### config.mk
export PLATFORM = ihp-sg13g2
export DESIGN_NAME = pingpang_frame_ctrl
export DESIGN_NICKNAME = d
export VERILOG_FILES = /design/src/rtl/pingpang_pkg.sv /design/src/rtl/pingpang_sat_cnt.sv /design/src/rtl/pingpang_frame_ctrl.sv
export SDC_FILE = /design/constraint.sdc
export NUM_CORES = 1
export LEC_CHECK = 0
export ABC_CLOCK_PERIOD_IN_PS = 1600
export BUFFER_PORTS_ARGS = -buffer_cell sg13g2_buf_2
export CORE_MARGIN = 35
export CORE_UTILIZATION = 50
export CTS_CLUSTER_DIAMETER = 100
export DETAILED_ROUTE_END_ITERATION = 7
export PLACE_DENSITY = 0.8
export SYNTH_ARGS = -nofsm -noshare
export SYNTH_HDL_FRONTEND = slang
export SYNTH_SLANG_ARGS = --single-unit
### constraint.sdc
create_clock -name clk -period 1.6 [get_ports clk]
set_clock_uncertainty 0.15 [all_clocks]
set_input_delay 0.16 -clock clk [delete_from_list [all_inputs] [get_ports clk]]
set_output_delay 0.16 -clock clk [all_outputs]
set_load 0.1 [all_outputs]
### src/rtl/pingpang_pkg.sv
`default_nettype none
// ============================================================================
//  Module   : pingpang_pkg
//  Purpose  : Shared types and constants for the ping-pong frame controller.
//  Revision : 1.0 - initial release
// ============================================================================
package pingpang_pkg;

   // Width of the frame/stall statistics counters and the word counter.
   localparam int CNT_W      = 16;

   // Default sample width; must match the ping-pong buffer data width.
   localparam int DATA_W_DEF = 16;

   // Write-side controller states.
   typedef enum logic [1:0] {
      ST_IDLE      = 2'd0,
      ST_FILL      = 2'd1,
      ST_WAIT_CONS = 2'd2,
      ST_SWAP      = 2'd3
   } state_e;

endpackage : pingpang_pkg
`default_nettype wire

### src/rtl/pingpang_sat_cnt.sv
`default_nettype none
// ============================================================================
//  Module   : pingpang_sat_cnt
//  Purpose  : CNT_W-bit event counter with synchronous clear; SATURATE=1
//             sticks at all-ones, SATURATE=0 wraps to zero.
//  Revision : 1.0 - initial release
// ============================================================================
module pingpang_sat_cnt
   import pingpang_pkg::*;
#(
   parameter bit SATURATE = 1'b1
) (
   input  logic             clk,
   input  logic             rst_n,
   input  logic             inc,
   input  logic             clr,
   output logic [CNT_W-1:0] cnt
);

   logic [CNT_W-1:0] cnt_q;
   logic [CNT_W-1:0] cnt_d;

   // Next count: clear wins, otherwise increment unless pinned at the top.
   always_comb begin
      cnt_d = cnt_q;
      if (clr) begin
         cnt_d = '0;
      end else if (inc) begin
         if (!(SATURATE && (cnt_q == {CNT_W{1'b1}}))) begin
            cnt_d = cnt_q + 1'b1;
         end
      end
   end

   // Count register.
   always_ff @(posedge clk or negedge rst_n) begin
      if (!rst_n) begin
         cnt_q <= '0;
      end else begin
         cnt_q <= cnt_d;
      end
   end

   assign cnt = cnt_q;

endmodule : pingpang_sat_cnt
`default_nettype wire

### src/rtl/pingpang_frame_ctrl.sv
`default_nettype none
// ============================================================================
//  Module   : pingpang_frame_ctrl
//  Purpose  : Write-side controller for the ping-pong buffer. Forwards
//             accepted words as registered writes, frames them, and pulses
//             switch once the consumer has released the previous buffer.
//  Config   : PINGPANG_FRAME_CTRL_STATS_EN builds frame_cnt / stall_cnt;
//             when undefined both outputs are tied to zero.
//  Revision : 1.0 - initial release
// ============================================================================
module pingpang_frame_ctrl
   import pingpang_pkg::*;
#(
   parameter int DATA_W    = DATA_W_DEF,
   parameter int FRAME_LEN = 8
) (
   input  logic              clk,
   input  logic              rst_n,
   input  logic              s_valid,
   input  logic [DATA_W-1:0] s_data,
   input  logic              s_last,
   output logic              s_ready,
   output logic [DATA_W-1:0] buf_data,
   output logic              buf_wr,
   output logic              switch,
   input  logic              cons_ready,
   output logic [CNT_W-1:0]  frame_cnt,
   output logic [CNT_W-1:0]  stall_cnt
);

   localparam logic [CNT_W-1:0] LAST_IDX = CNT_W'(FRAME_LEN - 1);

   state_e            state_q,    state_d;
   logic [CNT_W-1:0]  word_cnt_q, word_cnt_d;
   logic              s_ready_q,  s_ready_d;
   logic [DATA_W-1:0] buf_data_q, buf_data_d;
   logic              buf_wr_q,   buf_wr_d;
   logic              switch_q,   switch_d;
   logic              accept;
   logic              frame_end;

   assign accept    = s_valid & s_ready_q;
   assign frame_end = accept & (s_last | (word_cnt_q == LAST_IDX));

   // Next-state and registered-output decode. s_ready is registered from
   // the next state so it is low in reset and rises one cycle after release.
   // switch is registered off SWAP so it lands after the last buf_wr cycle.
   always_comb begin
      state_d    = state_q;
      word_cnt_d = word_cnt_q;
      buf_data_d = buf_data_q;
      buf_wr_d   = accept;
      switch_d   = (state_q == ST_SWAP);
      if (accept) begin
         buf_data_d = s_data;
      end
      case (state_q)
         ST_IDLE, ST_FILL: begin
            if (accept) begin
               word_cnt_d = word_cnt_q + 1'b1;
               if (frame_end) begin
                  state_d = cons_ready ? ST_SWAP : ST_WAIT_CONS;
               end else begin
                  state_d = ST_FILL;
               end
            end
         end
         ST_WAIT_CONS: begin
            if (cons_ready) begin
               state_d = ST_SWAP;
            end
         end
         ST_SWAP: begin
            word_cnt_d = '0;
            state_d    = ST_IDLE;
         end
         default: begin
            state_d    = ST_IDLE;
            word_cnt_d = '0;
         end
      endcase
      s_ready_d = (state_d == ST_IDLE) || (state_d == ST_FILL);
   end

   // Controller state and output registers.
   always_ff @(posedge clk or negedge rst_n) begin
      if (!rst_n) begin
         state_q    <= ST_IDLE;
         word_cnt_q <= '0;
         s_ready_q  <= 1'b0;
         buf_data_q <= '0;
         buf_wr_q   <= 1'b0;
         switch_q   <= 1'b0;
      end else begin
         state_q    <= state_d;
         word_cnt_q <= word_cnt_d;
         s_ready_q  <= s_ready_d;
         buf_data_q <= buf_data_d;
         buf_wr_q   <= buf_wr_d;
         switch_q   <= switch_d;
      end
   end

   assign s_ready  = s_ready_q;
   assign buf_data = buf_data_q;
   assign buf_wr   = buf_wr_q;
   assign switch   = switch_q;

`ifdef PINGPANG_FRAME_CTRL_STATS_EN
   // Frames completed (wrapping) and source-stall cycles (saturating).
   pingpang_sat_cnt #(
      .SATURATE (1'b0)
   ) u_frame_cnt (
      .clk   (clk),
      .rst_n (rst_n),
      .inc   (state_q == ST_SWAP),
      .clr   (1'b0),
      .cnt   (frame_cnt)
   );

   pingpang_sat_cnt #(
      .SATURATE (1'b1)
   ) u_stall_cnt (
      .clk   (clk),
      .rst_n (rst_n),
      .inc   (s_valid & ~s_ready_q),
      .clr   (1'b0),
      .cnt   (stall_cnt)
   );
`else
   assign frame_cnt = '0;
   assign stall_cnt = '0;
`endif

endmodule : pingpang_frame_ctrl
`default_nettype wire
# Yosys cells after proc, flatten, opt, wreduce, memory -nomap -nowiden

Index checks and enable logic that the tools add are counted.
Widths: inputs -> output; s select.

Add/subtract/negate cells: 1
Multiply operators: 0
Divide/modulo/power cells: 0
Magnitude comparators: 0
Eq/ne operators: 6
Shifts and indexed selects: 0
Mux-type cells: 7
Bitwise logic cells: 3
Reductions and logical operators: 6

Operator list:

| cell                  | count |
|---|---|
| $pmux 16 s2           | 1 |
| $add 16x1->16 const B | 1 |
| $eq 16x3->1 const B   | 1 |
| $mux 16               | 1 |
| $mux 2                | 3 |
| $pmux 2 s3            | 1 |
| $eq 2x1->1 const B    | 2 |
| $eq 2x2->1 const B    | 2 |
| $logic_not 2->1       | 2 |
| $and 1x1->1           | 2 |
| $ne 2x2->1 const B    | 1 |
| $reduce_and 2->1      | 1 |
| $reduce_bool 2->1     | 1 |
| $reduce_or 2->1       | 1 |
| $logic_or 1x1->1      | 1 |
| $mux 1                | 1 |
| $or 1x1->1            | 1 |

Register bits after elaboration: 37
Latch bits: 0
Memory bits (writable): 0
Bits in read-only memories: 0
Input port bits: 21
Output and inout bits: 51
Memories: 0

# Logic depth before layout (Yosys ltp)

Gate-level depths: netlist (run 1).

Depth after elaboration: 8
Gate-level depth with buffers: 5

# Least setup slack after synthesis (run 1)

OpenSTA, ideal clock, no wires.

Path type: reg-to-reg
Start point: reg s_ready_q (netlist: s_ready)
End point: reg word_cnt_q[15]
Setup time: 0.122 ns
Arrival time: 1.202 ns
Setup slack: 0.126 ns
Stages on the path, launching flop included: 6
Period minus slack after synthesis: 1.474 ns
Cell sequence: dfrbpq_1 -> nand3_1 -> or4_1 -> buf_4 -> nor3_2 -> mux2_1

Longest elaborated chain between the ends: 3

RTL lines:

| what                       | RTL line                  | text |
|---|---|---|
| start: declaration         | pingpang_frame_ctrl.sv:35 | `logic s_ready_q, s_ready_d;` |
| start signal: assignment   | pingpang_frame_ctrl.sv:97 | `s_ready_q <= s_ready_d;` |
| $and 1x1->1                | pingpang_frame_ctrl.sv:42 | `assign accept = s_valid & s_ready_q;` |
| $ne 2x2->1 (no line)       | -                         |  |
| $reduce_and 2->1 (no line) | -                         |  |
| end signal: assignment     | pingpang_frame_ctrl.sv:96 | `word_cnt_q <= word_cnt_d;` |
| end: declaration           | pingpang_frame_ctrl.sv:34 | `logic [CNT_W-1:0] word_cnt_q, word_cnt_d;` |

Every way passes these cells.
A chain may end at the register's enable or synchronous reset.

# Worst setup path in the final report (run 1)

Start point: reg word_cnt_q[0]
End point: reg word_cnt_q[15]

Longest elaborated chain between the ends: 3

RTL lines:

| what          | RTL line                  | text |
|---|---|---|
| $add 16x1->16 | pingpang_frame_ctrl.sv:60 | `word_cnt_d = word_cnt_q + 1'b1;` |
| $mux 16       | pingpang_frame_ctrl.sv:59 | `if (accept) begin` |
| $pmux 16 s2   | pingpang_frame_ctrl.sv:57 | `case (state_q)` |

Every way passes these cells. The select of a mux whose other input is x is not followed.

==> flow_metrics.tcl, run 1 <==
set metrics [dict create \
    dp_hpwl_um 5858 \
    layout_min_cycle_time_ns 1.371 \
    dieHeight_um 151.0 \
    cts_tree "done" \
    fmax_mhz 729.2 \
    worst_setup_path_end_kind "flop" \
    fp.dieW_um 151.0 \
    drive_above_1_share_pct 20.87 \
    yosysMostFrequentCell "dfrbpq_1" \
    cp_max_fo 8 \
    initial_core_util_pct 53.87 \
    netlist.top_cell.by_area "dfrbpq_1" \
    detail_route.vias_per_cell 5.362 \
    avgRoutedWirePerCell_um 29.75 \
    grt_remaining_overflow 0 \
    vias 1362 \
    syn-cell-area_um2 3284 \
    track_usage_pct 4.393 \
    ys_seq_elements 37 \
    antenna_found_initial 0 \
    worstMarginPinSlew_ns 0.3051 \
    fin_util_pct 67.23 \
    fp.dieArea_um2 22810 \
    cts.sinks 37 \
    max_stage_delay_ns 0.25 \
    synth.avg_cell_area_um2 18.24 \
    drt_iter0_markers 53 \
    syn_to_final_growth_pct 24.81 \
    routabilityCongestion 0.5520 \
    swShare_pct 38.00 \
    clk_path_buf_depth 2 \
    antenna_cells 0 \
    post-route-period-util_pct 85.71 \
    tns_ns 0 \
    required_ns 1.55 \
    internal-power_w 0.002079 \
    finalPower_w 0.003354 \
    rows 20 \
    ctsHtreeMaxLevel 3 \
    crit_type "reg2reg" \
    grt_pass1_vias 1410 \
    nets 274 \
    portBuffers 39 \
    drcViolationCount 0 \
    insertion_delay_ns 0.22 \
    synth_ff_type "dfrbpq_1" \
    grt_start_max_net_pins 9 \
    n_tap_cell 0 \
    switching_power_w 0.001275 \
    slew-limit-headroom_pct 87.83 \
    routed_wl_um 7556 \
    numCtsBuffers 9 \
    status "finished, final reports clean" \
    irDropWorstVdd_mv 4.104 \
    pwr_density_cell_nw_per_um2 818.2 \
    pwr-share-comb_pct 37.9 \
    yosysSeqAreaShare_pct 55.19 \
    final_cell_area_um2 4099 \
    ctsResizeCount 0 \
    startpoint_type "flop" \
    io_pins 72 \
    path_clk_slew_ns 0.04 \
    finalSetupViolations 0 \
    rsz0062_at_grt "no" \
    ys_types 28 \
    p_leak_nw 151.9 \
    min_path_type "in2async" \
    drv_cap 0 \
    synthTopCellsByArea "dfrbpq_1, mux2_1, buf_1, nor2_1, xnor2_1" \
    final_hold_viol_count 0 \
    synth_top_area_share_pct 55.19 \
    synthTopCellsByCount "dfrbpq_1, buf_1, mux2_1, nor2_1, nand2_1" \
    core_um2 6096 \
    ys.warnings.count 1 \
    seqPwrFrac_pct 49.9 \
    crit_chain "nand3_1 > or4_1 > buf_1 > nor3_2 > mux2_1" \
    arrival_ns 1.32 \
    synth_cells 180 \
    grt_pass1_wl_um 10440 \
    drv_fanout 0 \
    p_clk_share_pct 12.2 \
    drtPass1Iterations 4 \
    ant_nets 0 \
    clock-root-buffer "buf_4" \
    maxSlewViolCount 0 \
    crit_slowest_cell "dfrbpq_1" \
    placed_area_um2 3674 \
]
path summary, 6_finish.rpt:
path	cells after the start	end	slack (ns)	startpoint
setup / recovery	5	word_cnt_q[15]	0.23	word_cnt_q[0]
max in group asynchronous	3	buf_data[12]	0.81	rst_n
setup reg to reg	5	word_cnt_q[15]	0.23	word_cnt_q[0]
hold reg to reg	1	buf_data[9]	0.17	buf_data[9]
min in group clk	3	state_q[0]	0.06	s_last
hold / removal	1	word_cnt_q[3]	0.04	rst_n
what timing repair did:
| action | in CTS | in global routing |
|---|---|---|
| hold endpoints to repair | 17 | 0 |
| setup buffers | 0 | 0 |
| hold buffers | 17 | 0 |
per-stage QoR:
| step | setup WS, ns | hold slack (ns) | std cells |
|---|---|---|---|
| finish | 0.2286 | 0.03598 | 254 |
| global route | 0.1568 | 0.02009 | 254 |
| CTS | 0.2374 | 0.02542 | 254 |
| detailed placement | 0.2505 | 0.1605 | 225 |
| global placement | 0.2932 | 0.1599 | 225 |
| floorplan | 0.1262 | 0.1070 | 211 |
flip-flops by register name, summed over array words and instances, names as in the netlist:
signal,count
state_q,2
buf_wr,1
buf_data,16
switch,1
word_cnt_q,16
s_ready,1
critical path, delay by kind of cell, from the launching register on:
kind / cells / cell delay (ns)
DFF: 1 / 0.25
buffers and inverters: 1 / 0.17
muxes: 1 / 0.17
and+or+nand+nor: 3 / 0.51
power groups by stage:
stage / sequential [W] / clock (W) / combinational, W
floorplan: 0.00225 / 0 / 0.000428
global placement: 0.00167 / 0 / 0.00124
detailed placement: 0.00168 / 0 / 0.00124
CTS: 0.00167 / 0.000423 / 0.00127
global route: 0.00169 / 0.000455 / 0.00133
finish: 0.00167 / 0.000410 / 0.00127
area by class of cell:
cell class	count	area (um2)
multi-input combinational	98	1149
sequential	37	1813
inverter	8	45.36
clock buffer	9	130.6
fill	280	1998
tie	32	232.2
clock inverter	3	16.33
timing repair buffer	67	713.1
layout by cell type (no fill, tap or decap), drive strengths merged, types with 2 or more instances in the layout:
master / instances
o21ai: 8
nand3: 8
nor2: 17
nor4: 4
or4: 4
dfrbpq: 37
nand2b: 3
tielo: 32
buf: 59
nand2: 10
a21o: 2
mux2: 20
nor3: 5
xnor2: 8
inv: 11
dlygate4sd3: 17
per-layer routing:
| metal | up-vias | share of wire (%) | GRT usage, % | wire length [um] |
|---|---|---|---|---|
| Metal3 | 23 | 46 | 7.360 | 3510 |
| Metal5 | - | 0 | 0 | 0 |
| Metal1 | 722 | - | - | - |
| Metal2 | 617 | 52 | 10.54 | 3949 |
| Metal4 | 0 | 1.3 | 0 | 96 |
cells by family after synthesis:
group | synth area share [%]
compound gates | 3.702
xor+xnor | 3.978
buf+inv | 9.613
flops | 55.19
mux | 11.05
other cells | 0.2210
simple gates | 16.24
Note: power is estimated with default switching activity, not from simulation.
==> inputs of run 2 (changes only) <==
--- a/config.mk
+++ b/config.mk
@@ -5,13 +5,15 @@
 export SDC_FILE = /design/constraint.sdc
 export NUM_CORES = 1
 export LEC_CHECK = 0
+export ABC_AREA = 1
 export ABC_CLOCK_PERIOD_IN_PS = 1600
 export BUFFER_PORTS_ARGS = -buffer_cell sg13g2_buf_2
+export CAP_MARGIN = 0
 export CORE_MARGIN = 35
 export CORE_UTILIZATION = 50
 export CTS_CLUSTER_DIAMETER = 100
 export DETAILED_ROUTE_END_ITERATION = 7
-export PLACE_DENSITY = 0.8
+export PLACE_DENSITY_LB_ADDON = 0.05
 export SYNTH_ARGS = -nofsm -noshare
 export SYNTH_HDL_FRONTEND = slang
 export SYNTH_SLANG_ARGS = --single-unit
==> flow_metrics.tcl, run 2 <==
set metrics [dict create \
    track_usage_pct 4.429 \
    final_hold_viol_count 0 \
    hold_depth 4 \
    drt_iter0_markers 56 \
    n_tap_cell 0 \
    setup_ws_ns 0.1148 \
    fmax_mhz 673.3 \
    antenna_found_initial 0 \
    wl_metal2_um 3785 \
    ctsHtreeMaxLevel 3 \
    worstMarginPinSlew_ns 0.2383 \
    rr_worst_depth 8 \
    ys_types 19 \
    syn_to_final_growth_pct 26.61 \
    core_um2 5951 \
    fp.dieW_um 149.0 \
    layout_min_cycle_time_ns 1.485 \
    metal3_length_um 3220 \
    ys_seq_elements 37 \
    reg2reg_from "s_ready" \
    initial_core_util_pct 52.47 \
    pwr_density_cell_nw_per_um2 859.8 \
    placedCellCount 225 \
    cts_tree "done" \
    finalNonFillerCells 255 \
    place_ws_ns 0.1220 \
    syn-cell-area_um2 3123 \
    p_clk_share_pct 12.4 \
    synthTopCellsByArea "dfrbpq_1, mux2_1, buf_1, nor2_1, nand2_1" \
    antenna_cells 0 \
    cp_max_fo 8 \
    reg2reg_slack_ns 0.11 \
    yosysMostFrequentCell "dfrbpq_1" \
    worst_setup_path_end_kind "flop" \
    whs_endpoint "state_q[0]" \
    tns_ns 0 \
    layout_common_cells "buf_2, dfrbpq_1, tielo" \
    synth_ff_type "dfrbpq_1" \
    numCtsBuffers 9 \
    drcViolationCount 0 \
    required_ns 1.54 \
    ant_nets 0 \
    fin_util_pct 66.43 \
    drv_fanout 0 \
    post-route-period-util_pct 92.83 \
    portBuffers 39 \
    ctsResizeCount 0 \
    dp_hpwl_um 5742 \
    route.metal4.wl_um 112 \
    grt_start_max_net_pins 9 \
    clock-root-buffer "buf_4" \
    avgRoutedWirePerCell_um 27.91 \
    grt_pass1_wl_um 10350 \
    internal-power_w 0.002096 \
    switching_power_w 0.001303 \
    io_pins 72 \
    cts.sinks 37 \
    yosysSeqAreaShare_pct 58.05 \
    rsz0062_at_grt "no" \
    dieHeight_um 149.0 \
    detail_route.vias_per_cell 5.039 \
    insertion_delay_ns 0.22 \
    crit_slowest_cell "nand3_1" \
    max_stage_delay_ns 0.21 \
    netlist.top_cell.by_area "dfrbpq_1" \
    synth_top_area_share_pct 58.05 \
    crit_chain "nand2_2 > nor2_2 > nand2_2 > nor2_2 > nand3_1 > nor2_1 > nor2_1 > nor3_2" \
    synthTopCellsByCount "dfrbpq_1, buf_1, nor2_1, inv_1, mux2_1" \
    startpoint_type "flop" \
    vias 1285 \
    nets 275 \
    maxSlewViolCount 0 \
    finalSetupViolations 0 \
    crit_type "reg2reg" \
    rows 20 \
    routed_wl_um 7118 \
    irDropWorstVdd_mv 5.220 \
    grt_remaining_overflow 0 \
    arrival_ns 1.42 \
    ys.warnings.count 1 \
    pwr-share-comb_pct 38.4 \
    status "finished, final reports clean" \
    drtPass1Iterations 4 \
    grt_pass1_vias 1442 \
    routabilityCongestion 0.5927 \
    highest_layer "Metal4" \
    swShare_pct 38.35 \
    n_fill_cell 294 \
    path_clk_slew_ns 0.04 \
    min_path_type "in2reg" \
    synth.avg_cell_area_um2 17.25 \
    layout_commonest_cell "buf_2" \
    seqPwrFrac_pct 49.3 \
    r2r-end "word_cnt_q[14]" \
    clk_path_buf_depth 2 \
    synth_cells 181 \
    p_leak_nw 149.3 \
    drv_cap 0 \
    slew-limit-headroom_pct 90.49 \
    hold_start "s_last" \
    drive_above_1_share_pct 21.96 \
    fp.dieArea_um2 22210 \
]
## run 2: changes by cell type after synthesis, sizes merged, moves of 3 or more
cell   previous run  this run
inv               8        17
nor2             17        20
o21ai             8         4
xnor2             8         0
a21oi             1         9
or4               4         0
nor3              5        10
nand2            10        17
mux2             20        16
## run 2: power groups by stage
stage          sequential [W]  clock, W  combinational (W)
2_1_floorplan         0.00229         0           0.000427
3_3_place_gp          0.00168         0            0.00128
5_1_grt               0.00169  0.000472            0.00137
6_report              0.00167  0.000420            0.00130
4_1_cts               0.00168  0.000433            0.00131
3_5_place_dp          0.00169         0            0.00128
## run 2: cell type report
cell class | count | area (um2) | area share [%]
tie cells | 32 | 232.2 | 5.874
multi-input cells | 92 | 963.4 | 24.37
flip-flops and latches | 37 | 1813 | 45.85
inverters | 17 | 92.53 | 2.341
clock inverters | 3 | 16.33 | 0.4130
repair buffers | 65 | 705.8 | 17.85
clock buffers | 9 | 130.6 | 3.304
## run 2: worst max-delay path by stage
stage	startpoint	end	cells past startpoint
2_1_floorplan	s_ready	word_cnt_q[14]	8
3_3_place_gp	s_valid	word_cnt_q[15]	9
3_5_place_dp	s_valid	word_cnt_q[14]	9
4_1_cts	s_ready	word_cnt_q[14]	8
5_1_grt	s_ready	word_cnt_q[14]	8
6_report	s_ready	word_cnt_q[14]	8
## run 2: what timing repair did
item,in CTS,in global routing
hold endpoints to repair,18,0
hold buffers,18,0
setup buffers,0,0
## run 2: metal layers
| metal | GRT usage (%) | vias to the layer above |
|---|---|---|
| Metal5 | 0 | - |
| Metal4 | 0 | 0 |
| Metal3 | 7.216 | 9 |
| Metal2 | 10.88 | 575 |
| Metal1 | - | 701 |
## run 2: critical path, delay by kind of cell, from the launching register on
kind	cells	cell delay [ns]
simple gates	8	1.01
flops	1	0.20
## run 2: cells by family (layout without fill, tap and decap cells)
logic type             Yosys count  after routing  share of synthesized area, %
other                            1             32                        0.2324
multiplexers                    16             16                         9.297
flip-flops                      37             37                         58.05
AND/OR/NAND/NOR                 62             62                         17.43
buffers and inverters           51             94                         10.87
AO/OA/AOI/OAI                   14             14                         4.124
## run 2: through the flow
| stage | instance area, um2 | hold WS [ns] | total power [W] |
|---|---|---|---|
| after global routing | 3954 | 0.01094 | 0.003538 |
| after CTS | 3954 | 0.01280 | 0.003423 |
| after detailed placement | 3513 | 0.1566 | 0.002975 |
| after global placement | 3513 | 0.1466 | 0.002962 |
| after floorplan | 3348 | 0.1070 | 0.002721 |
| final | 3954 | 0.02431 | 0.003399 |
